## config.mk

```make
export PLATFORM = ihp-sg13g2
export DESIGN_NAME = gpu_noc_port_flat
export DESIGN_NICKNAME = d
export VERILOG_FILES = /design/src/rtl/gpu_noc_port_if.sv /design/src/rtl/gpu_noc_port.sv /design/src/flat_wrapper.sv
export SDC_FILE = /design/constraint.sdc
export NUM_CORES = 1
export LEC_CHECK = 0
export BUFFER_PORTS_ARGS = -buffer_cell sg13g2_buf_2
export CORE_ASPECT_RATIO = 0.75
export CORE_MARGIN = 20
export CORE_UTILIZATION = 50
export CTS_CLUSTER_DIAMETER = 40
export DETAILED_ROUTE_END_ITERATION = 8
export HOLD_SLACK_MARGIN = 0.02
export PLACE_DENSITY_LB_ADDON = 0.1
export SYNTH_ARGS = -nofsm -noshare
export SYNTH_HDL_FRONTEND = slang
export SYNTH_SLANG_ARGS = --single-unit
```

## constraint.sdc

```tcl
create_clock -name ACLK -period 4.5 [get_ports ACLK]
set_clock_uncertainty 0.2 [all_clocks]
set_input_delay 0.45 -clock ACLK [delete_from_list [all_inputs] [get_ports ACLK]]
set_output_delay 0.45 -clock ACLK [all_outputs]
set_load 0.01 [all_outputs]
```

## src/rtl/gpu_noc_port_if.sv

```systemverilog
// ---------------------------------------------------------------------------
// gpu_noc_port_if
// Bundles the GPU-facing and router-facing flit links of one NoC port.
// Flit format on every 16-bit flit signal: [15:10] dest node ID, [9:0] payload.
//
// Signals:
//   gpu_tx_data/valid/ready : GPU -> port flit stream (valid/ready)
//   gpu_rx_data/valid/ready : port -> GPU flit stream (first-word-fall-through)
//   rt_flit_out/valid_out   : port -> router flit strobe
//   rt_credit_in            : credits the router returns to this port (0..3)
//   rt_flit_in/valid_in     : router -> port flit strobe
//   rt_credit_out           : credits this port returns to the router (0..2)
//
// Modports:
//   slave  : view taken by the port itself
//   master : view taken by the environment (GPU node plus router link)
// ---------------------------------------------------------------------------
interface gpu_noc_port_if;
    logic [15:0] gpu_tx_data;
    logic        gpu_tx_valid;
    logic        gpu_tx_ready;
    logic [15:0] gpu_rx_data;
    logic        gpu_rx_valid;
    logic        gpu_rx_ready;
    logic [15:0] rt_flit_out;
    logic        rt_valid_out;
    logic [1:0]  rt_credit_in;
    logic [15:0] rt_flit_in;
    logic        rt_valid_in;
    logic [1:0]  rt_credit_out;

    modport slave (
        input  gpu_tx_data, gpu_tx_valid,
        output gpu_tx_ready,
        output gpu_rx_data, gpu_rx_valid,
        input  gpu_rx_ready,
        output rt_flit_out, rt_valid_out,
        input  rt_credit_in,
        input  rt_flit_in, rt_valid_in,
        output rt_credit_out
    );

    modport master (
        output gpu_tx_data, gpu_tx_valid,
        input  gpu_tx_ready,
        input  gpu_rx_data, gpu_rx_valid,
        output gpu_rx_ready,
        input  rt_flit_out, rt_valid_out,
        output rt_credit_in,
        output rt_flit_in, rt_valid_in,
        input  rt_credit_out
    );
endinterface

```

## src/rtl/gpu_noc_port.sv

```systemverilog
// ---------------------------------------------------------------------------
// gpu_noc_port
// Network-side adapter between one GPU node and a mesh router link.
//   TX: GPU flits are buffered and forwarded to the router under
//       credit-based flow control (one flit per cycle while credit lasts).
//   RX: router flits are filtered by destination ID, buffered, and shown
//       to the GPU first-word-fall-through. Every slot freed and every
//       misrouted flit dropped is returned to the router as a credit.
//
// Ports:
//   ACLK          : clock
//   ARESETn       : asynchronous active-low reset
//   bus           : gpu_noc_port_if.slave, GPU and router flit links
//   misroute_cnt  : saturating count of flits dropped as misrouted
//   credit_err    : sticky, router returned more credits than the maximum
//   rx_ovf_err    : sticky, a flit for this node arrived with the RX FIFO full
// ---------------------------------------------------------------------------
module gpu_noc_port #(
    parameter logic [5:0] NODE_ID  = 6'd5,
    parameter logic [5:0] BCAST_ID = 6'h3F,
    parameter int         TX_DEPTH = 4,
    parameter int         RX_DEPTH = 4,
    parameter int         CREDITS  = 4
) (
    input  logic          ACLK,
    input  logic          ARESETn,
    gpu_noc_port_if.slave bus,
    output logic [7:0]    misroute_cnt,
    output logic          credit_err,
    output logic          rx_ovf_err
);

    localparam int TX_AW = $clog2(TX_DEPTH);
    localparam int RX_AW = $clog2(RX_DEPTH);
    localparam int CRW   = $clog2(CREDITS + 1);
    // Wide enough for credit plus the largest return (3) without wrapping.
    localparam int SUMW  = CRW + 2;

    localparam logic [TX_AW:0]  TX_FULL    = (TX_AW + 1)'(TX_DEPTH);
    localparam logic [RX_AW:0]  RX_FULL    = (RX_AW + 1)'(RX_DEPTH);
    localparam logic [CRW-1:0]  CREDIT_MAX = CRW'(CREDITS);
    localparam logic [SUMW-1:0] CREDIT_LIM = SUMW'(CREDITS);

    // ------------------------------------------------------------------
    // TX path state
    // ------------------------------------------------------------------
    logic [15:0]      tx_mem_q [TX_DEPTH];
    logic [TX_AW-1:0] tx_wr_q, tx_rd_q;
    logic [TX_AW:0]   tx_cnt_q, tx_cnt_d;
    logic             tx_push, tx_pop;
    logic [15:0]      rt_flit_q;
    logic             rt_valid_q;

    logic [CRW-1:0]   credit_q, credit_d;
    logic [SUMW-1:0]  credit_sum;
    logic             credit_ovf;
    logic             credit_err_q;

    // ------------------------------------------------------------------
    // RX path state
    // ------------------------------------------------------------------
    logic [15:0]      rx_mem_q [RX_DEPTH];
    logic [RX_AW-1:0] rx_wr_q, rx_rd_q;
    logic [RX_AW:0]   rx_cnt_q, rx_cnt_d;
    logic [5:0]       rx_dest;
    logic             rx_match, rx_full;
    logic             rx_push, rx_pop, rx_drop_ovf, rx_misroute;
    logic [1:0]       credit_out_q, credit_out_d;
    logic [7:0]       misroute_cnt_q;
    logic             rx_ovf_err_q;

    // ------------------------------------------------------------------
    // TX handshake. Ready comes from the registered count only, so a
    // pop on a full FIFO does not open a slot until the next cycle.
    // ------------------------------------------------------------------
    assign bus.gpu_tx_ready = (tx_cnt_q != TX_FULL);
    assign tx_push          = bus.gpu_tx_valid && bus.gpu_tx_ready;
    assign tx_pop           = (tx_cnt_q != '0) && (credit_q != '0);

    always_comb begin
        tx_cnt_d = tx_cnt_q;
        unique case ({tx_push, tx_pop})
            2'b10:   tx_cnt_d = tx_cnt_q + (TX_AW + 1)'(1);
            2'b01:   tx_cnt_d = tx_cnt_q - (TX_AW + 1)'(1);
            default: tx_cnt_d = tx_cnt_q;
        endcase
    end

    // Credit bookkeeping: the sum never goes negative because a send
    // needs a credit in hand. Anything above the maximum is a router
    // protocol error; keep the maximum and flag it.
    always_comb begin
        credit_sum = SUMW'(credit_q) - SUMW'(tx_pop) + SUMW'(bus.rt_credit_in);
        credit_ovf = (credit_sum > CREDIT_LIM);
        credit_d   = credit_ovf ? CREDIT_MAX : credit_sum[CRW-1:0];
    end

    // TX storage has no reset; the pointers and count define what is valid.
    always_ff @(posedge ACLK) begin
        if (tx_push) begin
            tx_mem_q[tx_wr_q] <= bus.gpu_tx_data;
        end
    end

    always_ff @(posedge ACLK or negedge ARESETn) begin
        if (!ARESETn) begin
            tx_wr_q      <= '0;
            tx_rd_q      <= '0;
            tx_cnt_q     <= '0;
            rt_flit_q    <= '0;
            rt_valid_q   <= 1'b0;
            credit_q     <= CREDIT_MAX;
            credit_err_q <= 1'b0;
        end else begin
            tx_cnt_q   <= tx_cnt_d;
            credit_q   <= credit_d;
            rt_valid_q <= tx_pop;
            if (tx_push) begin
                tx_wr_q <= tx_wr_q + TX_AW'(1);
            end
            // The outgoing flit register holds its last value between strobes.
            if (tx_pop) begin
                rt_flit_q <= tx_mem_q[tx_rd_q];
                tx_rd_q   <= tx_rd_q + TX_AW'(1);
            end
            if (credit_ovf) begin
                credit_err_q <= 1'b1;
            end
        end
    end

    // ------------------------------------------------------------------
    // RX classification. Full is judged on the pre-edge count, so a flit
    // arriving while the GPU pops a full FIFO is still an overflow.
    // ------------------------------------------------------------------
    assign rx_dest     = bus.rt_flit_in[15:10];
    assign rx_match    = (rx_dest == NODE_ID) || (rx_dest == BCAST_ID);
    assign rx_full     = (rx_cnt_q == RX_FULL);
    assign rx_push     = bus.rt_valid_in && rx_match && !rx_full;
    assign rx_drop_ovf = bus.rt_valid_in && rx_match && rx_full;
    assign rx_misroute = bus.rt_valid_in && !rx_match;
    assign rx_pop      = (rx_cnt_q != '0) && bus.gpu_rx_ready;

    assign bus.gpu_rx_valid = (rx_cnt_q != '0);
    assign bus.gpu_rx_data  = rx_mem_q[rx_rd_q];

    always_comb begin
        rx_cnt_d = rx_cnt_q;
        unique case ({rx_push, rx_pop})
            2'b10:   rx_cnt_d = rx_cnt_q + (RX_AW + 1)'(1);
            2'b01:   rx_cnt_d = rx_cnt_q - (RX_AW + 1)'(1);
            default: rx_cnt_d = rx_cnt_q;
        endcase
    end

    // A freed RX slot and a dropped misroute each hand a credit back;
    // an overflow drop returns nothing since the router sent without one.
    assign credit_out_d = {1'b0, rx_pop} + {1'b0, rx_misroute};

    always_ff @(posedge ACLK) begin
        if (rx_push) begin
            rx_mem_q[rx_wr_q] <= bus.rt_flit_in;
        end
    end

    always_ff @(posedge ACLK or negedge ARESETn) begin
        if (!ARESETn) begin
            rx_wr_q        <= '0;
            rx_rd_q        <= '0;
            rx_cnt_q       <= '0;
            credit_out_q   <= '0;
            misroute_cnt_q <= '0;
            rx_ovf_err_q   <= 1'b0;
        end else begin
            rx_cnt_q     <= rx_cnt_d;
            credit_out_q <= credit_out_d;
            if (rx_push) begin
                rx_wr_q <= rx_wr_q + RX_AW'(1);
            end
            if (rx_pop) begin
                rx_rd_q <= rx_rd_q + RX_AW'(1);
            end
            if (rx_misroute && (misroute_cnt_q != 8'hFF)) begin
                misroute_cnt_q <= misroute_cnt_q + 8'd1;
            end
            if (rx_drop_ovf) begin
                rx_ovf_err_q <= 1'b1;
            end
        end
    end

    assign bus.rt_flit_out   = rt_flit_q;
    assign bus.rt_valid_out  = rt_valid_q;
    assign bus.rt_credit_out = credit_out_q;
    assign misroute_cnt      = misroute_cnt_q;
    assign credit_err        = credit_err_q;
    assign rx_ovf_err        = rx_ovf_err_q;

endmodule

```

## src/flat_wrapper.sv

```systemverilog
// flat-port wrapper written by rule: the top's interface ports become plain ports
module gpu_noc_port_flat 
#(
    parameter logic [5:0] NODE_ID  = 6'd5,
    parameter logic [5:0] BCAST_ID = 6'h3F,
    parameter int         TX_DEPTH = 4,
    parameter int         RX_DEPTH = 4,
    parameter int         CREDITS  = 4
)
  (ACLK, ARESETn, misroute_cnt, credit_err, rx_ovf_err, bus_gpu_tx_data, bus_gpu_tx_valid, bus_gpu_tx_ready, bus_gpu_rx_data, bus_gpu_rx_valid, bus_gpu_rx_ready, bus_rt_flit_out, bus_rt_valid_out, bus_rt_credit_in, bus_rt_flit_in, bus_rt_valid_in, bus_rt_credit_out);
  gpu_noc_port_if bus_i ();
  input  logic ACLK;
  input  logic ARESETn;
  output logic [7:0] misroute_cnt;
  output logic credit_err;
  output logic rx_ovf_err;
  input wire logic [$bits(bus_i.gpu_tx_data)-1:0] bus_gpu_tx_data;
  input wire logic [$bits(bus_i.gpu_tx_valid)-1:0] bus_gpu_tx_valid;
  output wire logic [$bits(bus_i.gpu_tx_ready)-1:0] bus_gpu_tx_ready;
  output wire logic [$bits(bus_i.gpu_rx_data)-1:0] bus_gpu_rx_data;
  output wire logic [$bits(bus_i.gpu_rx_valid)-1:0] bus_gpu_rx_valid;
  input wire logic [$bits(bus_i.gpu_rx_ready)-1:0] bus_gpu_rx_ready;
  output wire logic [$bits(bus_i.rt_flit_out)-1:0] bus_rt_flit_out;
  output wire logic [$bits(bus_i.rt_valid_out)-1:0] bus_rt_valid_out;
  input wire logic [$bits(bus_i.rt_credit_in)-1:0] bus_rt_credit_in;
  input wire logic [$bits(bus_i.rt_flit_in)-1:0] bus_rt_flit_in;
  input wire logic [$bits(bus_i.rt_valid_in)-1:0] bus_rt_valid_in;
  output wire logic [$bits(bus_i.rt_credit_out)-1:0] bus_rt_credit_out;
  assign bus_i.gpu_tx_data = bus_gpu_tx_data;
  assign bus_i.gpu_tx_valid = bus_gpu_tx_valid;
  assign bus_gpu_tx_ready = bus_i.gpu_tx_ready;
  assign bus_gpu_rx_data = bus_i.gpu_rx_data;
  assign bus_gpu_rx_valid = bus_i.gpu_rx_valid;
  assign bus_i.gpu_rx_ready = bus_gpu_rx_ready;
  assign bus_rt_flit_out = bus_i.rt_flit_out;
  assign bus_rt_valid_out = bus_i.rt_valid_out;
  assign bus_i.rt_credit_in = bus_rt_credit_in;
  assign bus_i.rt_flit_in = bus_rt_flit_in;
  assign bus_i.rt_valid_in = bus_rt_valid_in;
  assign bus_rt_credit_out = bus_i.rt_credit_out;
  gpu_noc_port #(.NODE_ID(NODE_ID), .BCAST_ID(BCAST_ID), .TX_DEPTH(TX_DEPTH), .RX_DEPTH(RX_DEPTH), .CREDITS(CREDITS)) u_core (.ACLK(ACLK), .ARESETn(ARESETn), .bus(bus_i), .misroute_cnt(misroute_cnt), .credit_err(credit_err), .rx_ovf_err(rx_ovf_err));
endmodule
```

; Word-level counts from Yosys, hierarchy flattened
; Memory sizes are Yosys's and may differ from the RTL's. A register that Yosys moved wholly into a read port is not among the register bits.
; Index checks and enable logic that the tools add are counted.
[word_totals]
ff_bits = 30
ram_bits = 128
input_bits = 39
elab_cells = 60
n_memories = 2
[memory_table]
columns = name, words, width, read_ports, rd_clocked_by_memory_dff, wr, line_no
row1 = u_core.rx_mem_q, 4, 16, 1, 0, 1, gpu_noc_port.sv:62  ; logic [15:0] rx_mem_q [RX_DEPTH];
row2 = u_core.tx_mem_q, 4, 16, 1, 1, 1, gpu_noc_port.sv:47  ; logic [15:0] tx_mem_q [TX_DEPTH];
[classes]
addsub = 12
n_lt_le_gt_ge = 1
n_eq_ne = 9
muxes = 7
n_reduce_logical = 17
[ops]
columns = operator, count
row1 = case mux 3 bit (2 select lines), 2
row2 = nonzero test 3 bit, 3
row3 = "adder 2 x 1 -> 2 bit, second input constant", 4
row4 = "adder 8 x 1 -> 8 bit, second input constant", 1
row5 = logical AND 1 bit, 8
row6 = "inequality test 8 bit, second input constant", 1
row7 = "adder 3 x 1 -> 3 bit, second input constant", 2
row8 = "equality test 6 x 3 -> 1 bit, second input constant", 1
row9 = "equality test 6 bit, second input constant", 1
row10 = "subtractor 3 x 1 -> 3 bit, second input constant", 2
row11 = adder 5 x 2 -> 5 bit, 1
row12 = "greater-than comparator 5 x 3 -> 1 bit, second input constant", 1
row13 = "equality test 2 x 1 -> 1 bit, second input constant", 2
row14 = "equality test 2 bit, second input constant", 2
row15 = two-way mux 1 bit, 4
row16 = nonzero test 2 bit, 2
row17 = subtractor 3 x 1 -> 4 bit, 1
row18 = "equality test 3 bit, second input constant", 1
row19 = zero test 1 bit, 3
row20 = two-way mux 3 bit, 1
row21 = "inequality test 3 bit, second input constant", 1
row22 = adder 1 x 1 -> 2 bit, 1
row23 = logical OR 1 bit, 1

; Logic depth before layout (Yosys ltp)
; Gate-level depths: netlist (run 1).
[logic_depth]
ltp_word = 6
ltp_mapped = 8

; Least setup slack after synthesis (run 1)
; Ideal clock, no wire load.
[synth_path]
path_type = input-to-reg
startpoint = in bus_rt_flit_in[15]
endpoint = mem u_core.rx_mem_q[1][11]
setup_time_ps = 118
arrival_time_ps = 1495
required_time_ps = 4182
path_slack_ps = 2687
stages = 8
path_cell_list = buf_16 or4_1 a221oi_1 nand2_2 or2_1 buf_8 buf_16 mux2_1
[synth_via]
elab_chain_cells = 6
elab_cells_between_ends = 7
classes_between = eq/ne: 2 / mux: 2 / reduce/logical: 3
[synth_rtl]
columns = item, line_no
row1 = start: declaration, flat_wrapper.sv:26  ; input wire logic [$bits(bus_i.rt_flit_in)-1:0] bus_rt_flit_in;
row2 = equality test 6 x 3 -> 1 bit / equality test 6 bit (equally long branches), gpu_noc_port.sv:137  ; assign rx_match = (rx_dest == NODE_ID) || (rx_dest == BCAST_ID);
row3 = logical OR 1 bit *, gpu_noc_port.sv:137
row4 = logical AND 1 bit * (2 in a row), gpu_noc_port.sv:139  ; assign rx_push = bus.rt_valid_in && rx_match && !rx_full;
row5 = two-way mux 1 bit *, gpu_noc_port.sv:161  ; if (rx_push) begin
row6 = two-way mux 1 bit (implied by the code) *, gpu_noc_port.sv:162  ; rx_mem_q[rx_wr_q] <= bus.rt_flit_in;
row7 = end: declaration, gpu_noc_port.sv:62
; Mark *: on every way between the ends. The rest lies on a longest branch, timed or not.

; Final worst setup path (run 1)
[layout_path]
startpoint = reg u_core.rx_rd_q[0]
endpoint = out bus_gpu_rx_data[14]
[layout_via]
elab_chain_cells = 1
[layout_rtl]
columns = item, line_no
row1 = start: declaration, gpu_noc_port.sv:63  ; logic [RX_AW-1:0] rx_wr_q, rx_rd_q;
row2 = start signal: assignment, gpu_noc_port.sv:181  ; rx_rd_q <= rx_rd_q + RX_AW'(1);
row3 = memory read (4 x 16 bit), n/a
row4 = end: declaration, flat_wrapper.sv:20  ; output wire logic [$bits(bus_i.gpu_rx_data)-1:0] bus_gpu_rx_data;
; Every way passes these cells.

==> flow_metrics.env, run 1 <==
export IMPL_num_vias=4606
export IMPL_yosysTopAreaCell="dfrbpq_1"
export IMPL_pre_cts_slack_ns=2.25
export IMPL_first_iter_violations=222
export IMPL_grt_pass1_wl_mm=36.8
export IMPL_ff2ff_path_depth=7
export IMPL_period_share=0.481
export IMPL_cts_tree="built"
export IMPL_grt_util_metal2=0.173
export IMPL_critPathLaunchType="flip-flop"
export IMPL_start_util=0.522
export IMPL_hp_class="reg -> reg"
export IMPL_r2r_end="u_core.tx_mem_q[0][9]$_DFFE_PP_"
export IMPL_worst_pin_slew_ns=0.538
export IMPL_max_cap_violations=0
export IMPL_clk_latency_ns=0.37
export IMPL_antenna_found_initial=0
export IMPL_outcome="finished with violations"
export IMPL_ant_nets=0
export IMPL_synth_top_cell_area_share=0.604
export IMPL_place_congestion=0.508
export IMPL_die_area_um2=43400
export IMPL_coreArea_um2=27100
export IMPL_rsz0062_at_grt="no"
export IMPL_clock_fmax_mhz=462
export IMPL_arrival_ns=1.51
export IMPL_hpwlAfterDp_mm=17.5
export IMPL_cts_num_sinks=174
export IMPL_std_cell_rows=37
export IMPL_syn_avg_cell_area_um2=26.9
export IMPL_die_h_um=186
export IMPL_nNetsFinal=825
export IMPL_via_per_inst=5.77
export IMPL_hold_viol=0
export IMPL_power_density_nw_per_um2=350
export IMPL_vdd_drop_max_mv=6.78
export IMPL_htreeDepth=5
export IMPL_synth_cells=525
export IMPL_n_tap_cell=0
export IMPL_post_cts_setup_buffer_count=0
export IMPL_whs_endpoint="u_core.rx_mem_q[2][10]$_DFFE_PP_"
export IMPL_grt_start_max_net_pins=17
export IMPL_grt_overflow_total=0
export IMPL_yosysWarnings=1
export IMPL_totalWireLength_mm=23.6
export IMPL_ios=86
export IMPL_crit_fanout=8
export IMPL_drv_fanout=1
export IMPL_critical_path_class="reg -> out"
export IMPL_grtUsagemetal3=0.127
export IMPL_num_antenna_cells=0
export IMPL_whs_path_depth=1
export IMPL_drc=0
export IMPL_timing_setup_tns_ns=0
export IMPL_slew_violations=0
export IMPL_ctsHoldBuffers=0
export IMPL_die_w_um=234
export IMPL_r2r_start="u_core.tx_cnt_q[0]$_DFFE_PN0P_"
export IMPL_synthTopCellsByArea="dfrbpq_1 60%, mux2_1 16%, mux4_1 8.6%, xnor2_1 1.4%, mux2_2 0.99%"
export IMPL_mappedNetlistArea_um2=14100
export IMPL_dr_pass1_iters=4
export IMPL_gr_max_usage_layer="Metal2"
export IMPL_cts_resized=0
export IMPL_ys_ff_latch=174
export IMPL_wl_per_cell_um=29.5
export IMPL_grt_pass1_vias=5236
export IMPL_violations="max-fanout violations"
export IMPL_metal4_usage=0
export IMPL_clk_pin_slew_ns=0.03
export IMPL_drive_gt1_frac=0.183
export IMPL_clock_path_buffers=3
export IMPL_worst_slack_ns=2.34
export IMPL_portBuffers=85
export IMPL_synthToLayoutAreaGrowth_pct=21.8
export IMPL_setup_viol=0
export IMPL_numCtsBuffers=49
export IMPL_worst_setup_path_end_kind="output pin"
export IMPL_required_ns=3.85
export IMPL_yosysSeqAreaShare=0.604
export IMPL_period_needed_ns=2.16
export IMPL_synth_flop_cell="dfrbpq_1"
export IMPL_hold_start="u_core.rx_mem_q[2][10]$_DFFE_PP_"
export IMPL_p_leak_nw=746
export IMPL_slew_headroom=0.785
export IMPL_cts_root_buffer="buf_8"
export IMPL_grtUsageTotal=0.0738
export IMPL_regToRegSetupSlack_ns=2.46
export IMPL_synth_cell_types=36
through the flow:
| step | cells | total power, W | util | hold slack, ns | instance area (um2) |
|---|---|---|---|---|---|
| 6_report | 798 | 0.00602 | 0.636 | 0.0869 | 17200 |
| 5_1_grt | 798 | 0.00627 | 0.636 | 0.0668 | 17200 |
| 4_1_cts | 798 | 0.00606 | 0.636 | 0.0639 | 17200 |
| 3_5_place_dp | 735 | 0.00449 | 0.577 | 0.0842 | 15600 |
| 3_3_place_gp | 735 | 0.00444 | 0.577 | 0.0748 | 15600 |
| 2_1_floorplan | 652 | 0.00410 | - | 0.0625 | 15000 |
worst max-delay path, stage by stage (launching register included):
cell      delay [ns]
dfrbpq_1        0.33
buf_1           0.39
mux4_1          0.33
buf_2           0.10
synthesized netlist by cell type (3+ instances only):
cell type	number
dfrbpq_1	174
mux2_1	126
mux4_1	32
buf_1	19
xnor2_1	14
inv_1	13
nand2_1	12
nand2b_1	12
nand3_1	12
buf_2	10
o21ai_1	10
a21oi_1	9
mux2_2	7
nor2_1	7
nor3_1	7
nand4_1	6
xor2_1	6
a21o_1	5
buf_8	4
or2_1	4
a221oi_1	3
and2_1	3
and4_1	3
buf_4	3
nand3b_1	3
nor2b_1	3
nor4_1	3
or3_1	3
power by group:
group,internal (W),switching [W]
clock network,0.00106,0.000504
registers,0.00285,0.000250
logic,0.000855,0.000493
flip-flops by register name (all words and copies together), names as in the netlist:
register                  cells
u_core.credit_q               3
u_core.rx_ovf_err             1
u_core.tx_rd_q                2
u_core.misroute_cnt           8
u_core.bus.rt_credit_out      2
u_core.rx_mem_q              64
u_core.rx_rd_q                2
u_core.credit_err             1
u_core.tx_wr_q                2
u_core.tx_mem_q              64
u_core.rx_cnt_q               3
u_core.tx_cnt_q               3
u_core.bus.rt_valid_out       1
u_core.rx_wr_q                2
u_core.bus.rt_flit_out       16
layout make-up:
| cell class | instances | area, um2 |
|---|---|---|
| multi-input cells | 299 | 5060 |
| repair buffers | 121 | 1030 |
| flip-flops and latches | 174 | 8520 |
| clock buffers | 49 | 1500 |
| inverters | 13 | 70.8 |
| fillers | 1250 | 9860 |
| tie cells | 128 | 929 |
| clock inverters | 14 | 76.2 |
routing by layer:
metal	share of wire	wire length, um	up-vias
Metal4	0.0026	62	0
Metal3	0.47	11100	17
Metal5	0	0	-
Metal2	0.53	12400	2107
Metal1	-	-	2482
how the worst max path moves through the flow:
stage / from / end / slack [ns]
finish: u_core.rx_rd_q[0]$_DFFE_PN0P_ / bus_gpu_rx_data[14] / 2.34
global route: u_core.rx_rd_q[0]$_DFFE_PN0P_ / bus_gpu_rx_data[13] / 2.23
CTS: u_core.rx_rd_q[0]$_DFFE_PN0P_ / bus_gpu_rx_data[11] / 2.30
detailed placement: bus_rt_flit_in[15] / u_core.rx_mem_q[2][3]$_DFFE_PP_ / 2.25
global placement: bus_rt_flit_in[15] / u_core.rx_mem_q[2][3]$_DFFE_PP_ / 2.25
floorplan: bus_rt_flit_in[15] / u_core.rx_mem_q[1][11]$_DFFE_PP_ / 2.69
layout by cell type, fill, tap and decap left out, drive strengths merged:
cell type | synthesis | final
and4 | 3 | 3
nor2 | 8 | 8
nand2b | 12 | 12
tiehi | 1 | 128
or2 | 4 | 4
o21ai | 10 | 10
inv | 13 | 27
xnor2 | 14 | 14
nand3b | 3 | 3
buf | 38 | 170
nand2 | 13 | 13
a22oi | 2 | 2
nor4 | 3 | 3
nand4 | 6 | 6
xor2 | 6 | 6
a21oi | 11 | 11
or4 | 2 | 2
a21o | 5 | 5
mux4 | 32 | 32
nor2b | 3 | 3
dfrbpq | 174 | 174
mux2 | 133 | 133
or3 | 3 | 3
nor3 | 8 | 8
and2 | 3 | 3
nand3 | 12 | 12
a221oi | 3 | 3
cells by family after synthesis:
group,synth area share
simple gates,0.0563
flops,0.604
compound gates,0.0234
other cells,0.000514
buf+inv,0.0374
xor+xnor,0.0206
mux,0.258
No activity file was read; power rests on OpenSTA's default activity.
==> inputs of run 2 (changes only) <==
Clock period 4.5 ns to 1.9 ns, I/O delays scaled along.
==> flow_metrics.env, run 2 (synthesis results as in run 1) <==
export IMPL_outcome="finished with violations"
export IMPL_violations="max-fanout violations"
export IMPL_ios=86
export IMPL_swShare=0.204
export IMPL_p_switching_w=0.00293
export IMPL_hpwlAfterDp_mm=17.2
export IMPL_power_density_nw_per_um2=797
export IMPL_coreArea_um2=27100
export IMPL_finalInstanceArea_um2=18000
export IMPL_num_antenna_cells=0
export IMPL_wl_per_cell_um=27.5
export IMPL_p_clk_frac=0.258
export IMPL_cts_num_sinks=174
export IMPL_vdd_drop_max_mv=10.3
export IMPL_grt_pass1_vias=5287
export IMPL_setup_viol=0
export IMPL_slew_headroom=0.816
export IMPL_slew_violations=0
export IMPL_pre_cts_slack_ns=0.129
export IMPL_dr_pass1_iters=4
export IMPL_arrival_ns=1.84
export IMPL_critical_path_class="in -> reg"
export IMPL_pwr_share_seq=0.511
export IMPL_final_common_cell="dfrbpq_1"
export IMPL_internal_power_w=0.0114
export IMPL_layout_common_cells="174 x dfrbpq_1, 128 x tiehi, 126 x mux2_1"
export IMPL_clk_pin_slew_ns=0.03
export IMPL_hp_class="reg -> reg"
export IMPL_period_share=0.948
export IMPL_timing_setup_tns_ns=0
export IMPL_p_leak_nw=713
export IMPL_placed_area_um2=15700
export IMPL_std_cell_rows=37
export IMPL_grt_overflow_total=0
export IMPL_first_iter_violations=128
export IMPL_metal3_length_mm=10.9
export IMPL_grt_pass1_wl_mm=36.4
export IMPL_crit_fanout=8
export IMPL_antenna_found_initial=0
export IMPL_final_util=0.664
export IMPL_wl_metal2_mm=12.2
export IMPL_clock_path_buffers=3
export IMPL_power_total_w=0.0143
export IMPL_num_vias=4719
export IMPL_nFillCells=1198
export IMPL_hold_viol=0
export IMPL_portBuffers=85
export IMPL_n_tap_cell=0
export IMPL_worst_setup_path_end_kind="flip-flop"
export IMPL_nNetsFinal=873
export IMPL_htreeDepth=5
export IMPL_rsz0062_at_grt="no"
export IMPL_via_per_inst=5.58
export IMPL_p_comb_frac=0.231
export IMPL_synthToLayoutAreaGrowth_pct=27.2
export IMPL_start_util=0.522
export IMPL_die_h_um=186
export IMPL_die_w_um=234
export IMPL_clock_fmax_mhz=555
export IMPL_worst_slack_ns=0.0994
export IMPL_worst_pin_slew_ns=0.460
export IMPL_period_needed_ns=1.80
export IMPL_die_area_um2=43400
export IMPL_ant_nets=0
export IMPL_critPathLaunchType="input pin"
export IMPL_metal4WireLength_um=163
export IMPL_drv_fanout=1
export IMPL_required_ns=1.94
export IMPL_cts_tree="built"
export IMPL_drive_gt1_frac=0.190
export IMPL_place_congestion=0.513
export IMPL_cts_root_buffer="buf_8"
export IMPL_numCtsBuffers=49
export IMPL_drc=0
export IMPL_clk_latency_ns=0.37
export IMPL_grtUsageTotal=0.0727
export IMPL_totalWireLength_mm=23.2
export IMPL_max_cap_violations=0
export IMPL_grt_start_max_net_pins=17
==> run 2: critical path, stage by stage <==
cell	delay, ns
dlygate4sd3_1	0.36
buf_2	0.12
or4_1	0.22
a21oi_2	0.09
nand3_1	0.11
dlygate4sd3_1	0.40
buf_1	0.09
mux2_1	0.15
xor2_1	0.11
==> run 2: timing repair <==
| action | CTS | global route |
|---|---|---|
| endpoints found under the hold margin | 144 | 0 |
| setup buffers | 0 | 0 |
| hold buffers | 41 | 0 |
| gates resized for setup | 0 | 0 |
==> run 2: path summary, 6_finish.rpt <==
check / from / endpoint / slack (ns) / cells past startpoint
worst min-delay path: u_core.rx_mem_q[0][10]$_DFFE_PP_ / u_core.rx_mem_q[0][10]$_DFFE_PP_ / 0.08 / 1
min in group asynchronous: ARESETn / u_core.credit_err$_DFFE_PN0N_ / 0.23 / 2
worst min register to register: u_core.rx_mem_q[0][10]$_DFFE_PP_ / u_core.rx_mem_q[0][10]$_DFFE_PP_ / 0.08 / 1
worst max-delay path: bus_rt_flit_in[15] / u_core.rx_cnt_q[1]$_DFFE_PN0P_ / 0.1 / 9
worst max register to register: u_core.tx_cnt_q[0]$_DFFE_PN0P_ / u_core.credit_q[0]$_DFF_PN0_ / 0.28 / 6
max in group asynchronous: ARESETn / u_core.bus.rt_flit_out[14]$_DFFE_PN0P_ / 0.83 / 4
==> run 2: area by class of cell <==
| cell class | count | area (um2) | area share |
|---|---|---|---|
| clock buffers | 49 | 1500 | 0.0837 |
| clock inverters | 14 | 76.2 | 0.00424 |
| inverters | 13 | 70.8 | 0.00394 |
| multi-input cells | 299 | 5060 | 0.282 |
| flip-flops and latches | 174 | 8520 | 0.474 |
| tie cells | 128 | 929 | 0.0517 |
| repair buffers | 169 | 1800 | 0.100 |
==> run 2: stage by stage <==
| step | instances | hold slack (ns) |
|---|---|---|
| floorplan | 652 | 0.0625 |
| detailed placement | 742 | 0.0760 |
| CTS | 846 | 0.0826 |
| global placement | 742 | 0.0756 |
| global route | 846 | 0.0920 |
| finish | 846 | 0.0832 |
==> run 2: power groups by stage <==
| stage | registers, W | logic (W) | clock network (W) |
|---|---|---|---|
| 2_1_floorplan | 0.00716 | 0.00255 | 0 |
| 3_3_place_gp | 0.00733 | 0.00321 | 0 |
| 3_5_place_dp | 0.00738 | 0.00326 | 0 |
| 4_1_cts | 0.00734 | 0.00335 | 0.00374 |
| 5_1_grt | 0.00744 | 0.00357 | 0.00390 |
| 6_report | 0.00732 | 0.00330 | 0.00370 |
==> run 2: metal layers <==
layer	vias up	part of all wire	global-route usage
Metal1	2582	-	-
Metal5	-	0.00060	0
Metal3	41	0.47	0.127
Metal4	2	0.0070	0
Metal2	2094	0.52	0.168
==> inputs of run 3 (changes only) <==
Settings changed: ABC_AREA set to 1, CTS_BUF_LIST set to sg13g2_buf_2 sg13g2_buf_4 sg13g2_buf_8.
==> flow_metrics.env, run 3 <==
export IMPL_outcome="finished with violations"
export IMPL_violations="max-fanout violations"
export IMPL_worst_pin_slew_ns=0.257
export IMPL_std_cell_rows=38
export IMPL_die_h_um=186
export IMPL_arrival_ns=1.79
export IMPL_via_per_inst=5.23
export IMPL_htreeDepth=5
export IMPL_synth_cells=844
export IMPL_grt_start_max_net_pins=17
export IMPL_yosysWarnings=1
export IMPL_drv_fanout=1
export IMPL_start_util=0.511
export IMPL_yosysSeqAreaShare=0.596
export IMPL_slowest_stage="dlygate4sd3_1"
export IMPL_grt_pass1_wl_mm=39.4
export IMPL_wl_per_cell_um=21.0
export IMPL_yosysTopAreaCell="dfrbpq_1"
export IMPL_critPathLaunchType="input pin"
export IMPL_syn_avg_cell_area_um2=16.9
export IMPL_critical_path_class="in -> reg"
export IMPL_path_cells="dlygate4sd3_1 -> buf_2 -> o21ai_1 -> nand4_1 -> nor2b_2 -> nand2_2 -> nor2_2 -> nand2_2 -> buf_4 -> buf_1 -> o21ai_1"
export IMPL_synth_cell_types=28
export IMPL_synth_top_cell_area_share=0.596
export IMPL_grt_overflow_total=0
export IMPL_setup_viol=0
export IMPL_numCtsBuffers=49
export IMPL_synthTopCellsByArea="dfrbpq_1 60%, o21ai_1 9.6%, nand2_1 7.9%, a21oi_1 5.1%, inv_1 3.3%"
export IMPL_synth_most_common_cell="dfrbpq_1"
export IMPL_ff2ff_path_depth=9
export IMPL_final_common_cell="dfrbpq_1"
export IMPL_ys_ff_latch=174
export IMPL_grt_pass1_vias=6513
export IMPL_layout_common_cells="174 x dfrbpq_1, 155 x nand2_1, 151 x o21ai_1"
export IMPL_placed_area_um2=16100
export IMPL_max_cap_violations=0
export IMPL_die_area_um2=43900
export IMPL_synth_flop_cell="dfrbpq_1"
export IMPL_place_congestion=0.504
export IMPL_hold_viol=0
export IMPL_final_util=0.639
export IMPL_first_iter_violations=219
export IMPL_coreArea_um2=28000
export IMPL_num_antenna_cells=0
export IMPL_slew_violations=0
export IMPL_nNetsFinal=1210
export IMPL_required_ns=1.87
export IMPL_num_vias=6190
export IMPL_ant_nets=0
export IMPL_whs_path_depth=6
export IMPL_cts_num_sinks=174
export IMPL_synthToLayoutAreaGrowth_pct=25.2
export IMPL_hp_class="in -> reg"
export IMPL_period_needed_ns=1.82
export IMPL_grtUsageTotal=0.0765
export IMPL_clk_pin_slew_ns=0.03
export IMPL_drc=0
export IMPL_clock_fmax_mhz=551
export IMPL_power_density_nw_per_um2=774
export IMPL_mappedNetlistArea_um2=14300
export IMPL_cts_tree="built"
export IMPL_hpwlAfterDp_mm=18.7
export IMPL_portBuffers=85
export IMPL_cts_root_buffer="buf_8"
export IMPL_clock_path_buffers=3
export IMPL_p_leak_nw=744
export IMPL_n_tap_cell=0
export IMPL_max_stage_delay_ns=0.36
export IMPL_crit_fanout=8
export IMPL_synth_common_cells="174 x dfrbpq_1, 156 x nand2_1, 151 x o21ai_1"
export IMPL_die_w_um=235
export IMPL_antenna_found_initial=0
export IMPL_slew_headroom=0.898
export IMPL_vdd_drop_max_mv=19.8
export IMPL_ios=86
export IMPL_drive_gt1_frac=0.135
export IMPL_clk_latency_ns=0.30
export IMPL_rsz0062_at_grt="yes"
export IMPL_finalInstanceArea_um2=17900
export IMPL_period_share=0.955
export IMPL_dr_pass1_iters=4
export IMPL_worst_setup_path_end_kind="flip-flop"
export IMPL_totalWireLength_mm=24.9
==> run 3: cell count changes in the layout (fill, tap and decap cells not counted), moves of 15 or more <==
cell | previous run | this run
nand2_1 | 12 | 155
o21ai_1 | 10 | 151
mux2_1 | 126 | 16
inv_1 | 27 | 100
a21oi_1 | 9 | 80
nor2_1 | 7 | 51
buf_1 | 28 | 60
mux4_1 | 32 | 0
buf_16 | 16 | 0
buf_8 | 34 | 50
a22oi_1 | 2 | 17
==> run 3: critical path, delay by kind of cell <==
| family | cells | cell delay, ns |
|---|---|---|
| AO/OA/AOI/OAI | 2 | 0.22 |
| AND/OR/NAND/NOR | 5 | 0.65 |
| buffers and inverters | 4 | 0.73 |
==> run 3: stage by stage <==
| stage | std cells | power, W | setup TNS [ns] | worst slack, ns | hold slack (ns) |
|---|---|---|---|---|---|
| 2_1_floorplan | 971 | 0.00970 | 0 | 0.546 | 0.0631 |
| 3_3_place_gp | 1083 | 0.0108 | 0 | 0.186 | 0.0721 |
| 3_5_place_dp | 1083 | 0.0109 | 0 | 0.132 | 0.0758 |
| 4_1_cts | 1183 | 0.0139 | 0 | 0.0455 | 0.0296 |
| 5_1_grt | 1183 | 0.0146 | -0.0202 | -0.0202 | 0.0504 |
| 6_report | 1183 | 0.0139 | 0 | 0.0848 | 0.0510 |
==> run 3: metal layers <==
layer   vias to the layer above  routed length, um  global-route usage
Metal4                        0                189                   0
Metal5                        -                  0                   0
Metal1                     3444                  -                   -
Metal2                     2700              12100               0.166
Metal3                       46              12500               0.142
==> run 3: final timing paths <==
kind | start | to | slack (ns)
setup / recovery | bus_rt_flit_in[14] | u_core.rx_mem_q[1][3]$_DFFE_PP_ | 0.08
hold / removal | bus_rt_flit_in[11] | u_core.rx_ovf_err$_DFFE_PN0P_ | 0.05
setup reg to reg | u_core.tx_cnt_q[0]$_DFFE_PN0P_ | u_core.tx_mem_q[2][12]$_DFFE_PP_ | 0.21
hold reg to reg | u_core.rx_ovf_err$_DFFE_PN0P_ | u_core.rx_ovf_err$_DFFE_PN0P_ | 0.08
max in group asynchronous | ARESETn | u_core.rx_cnt_q[2]$_DFFE_PN0P_ | 0.79
min in group asynchronous | ARESETn | u_core.credit_err$_DFFE_PN0N_ | 0.32
==> run 3: where the power goes <==
part,total (W),internal (W),switching [W]
clock,0.00299,0.00191,0.00108
combinational,0.00341,0.00147,0.00194
sequential,0.00747,0.00695,0.000512
==> run 3: final cells by class <==
cell class	instances	area, um2
tie cells	128	929
repair buffers	197	1970
inverters	88	486
fillers	1404	10100
clock buffers	49	1160
clock inverters	14	76.2
flip-flops and latches	174	8520
multi-input cells	533	4760
==> run 3: timing repair <==
action / in CTS / in global routing
setup buffers: 0 / 0
hold endpoints to repair: 140 / 0
gates resized for setup: 0 / 2
hold buffers: 37 / 0
endpoints found under the setup margin: 0 / 17
==> run 3: cells by family after synthesis <==
kind of cell,count (synthesis),synth area share
AO/OA/AOI/OAI,250,0.161
AND/OR/NAND/NOR,250,0.134
flip-flops,174,0.596
buffers and inverters,136,0.0707
XOR/XNOR,17,0.0173
multiplexers,16,0.0203
other,1,0.000508
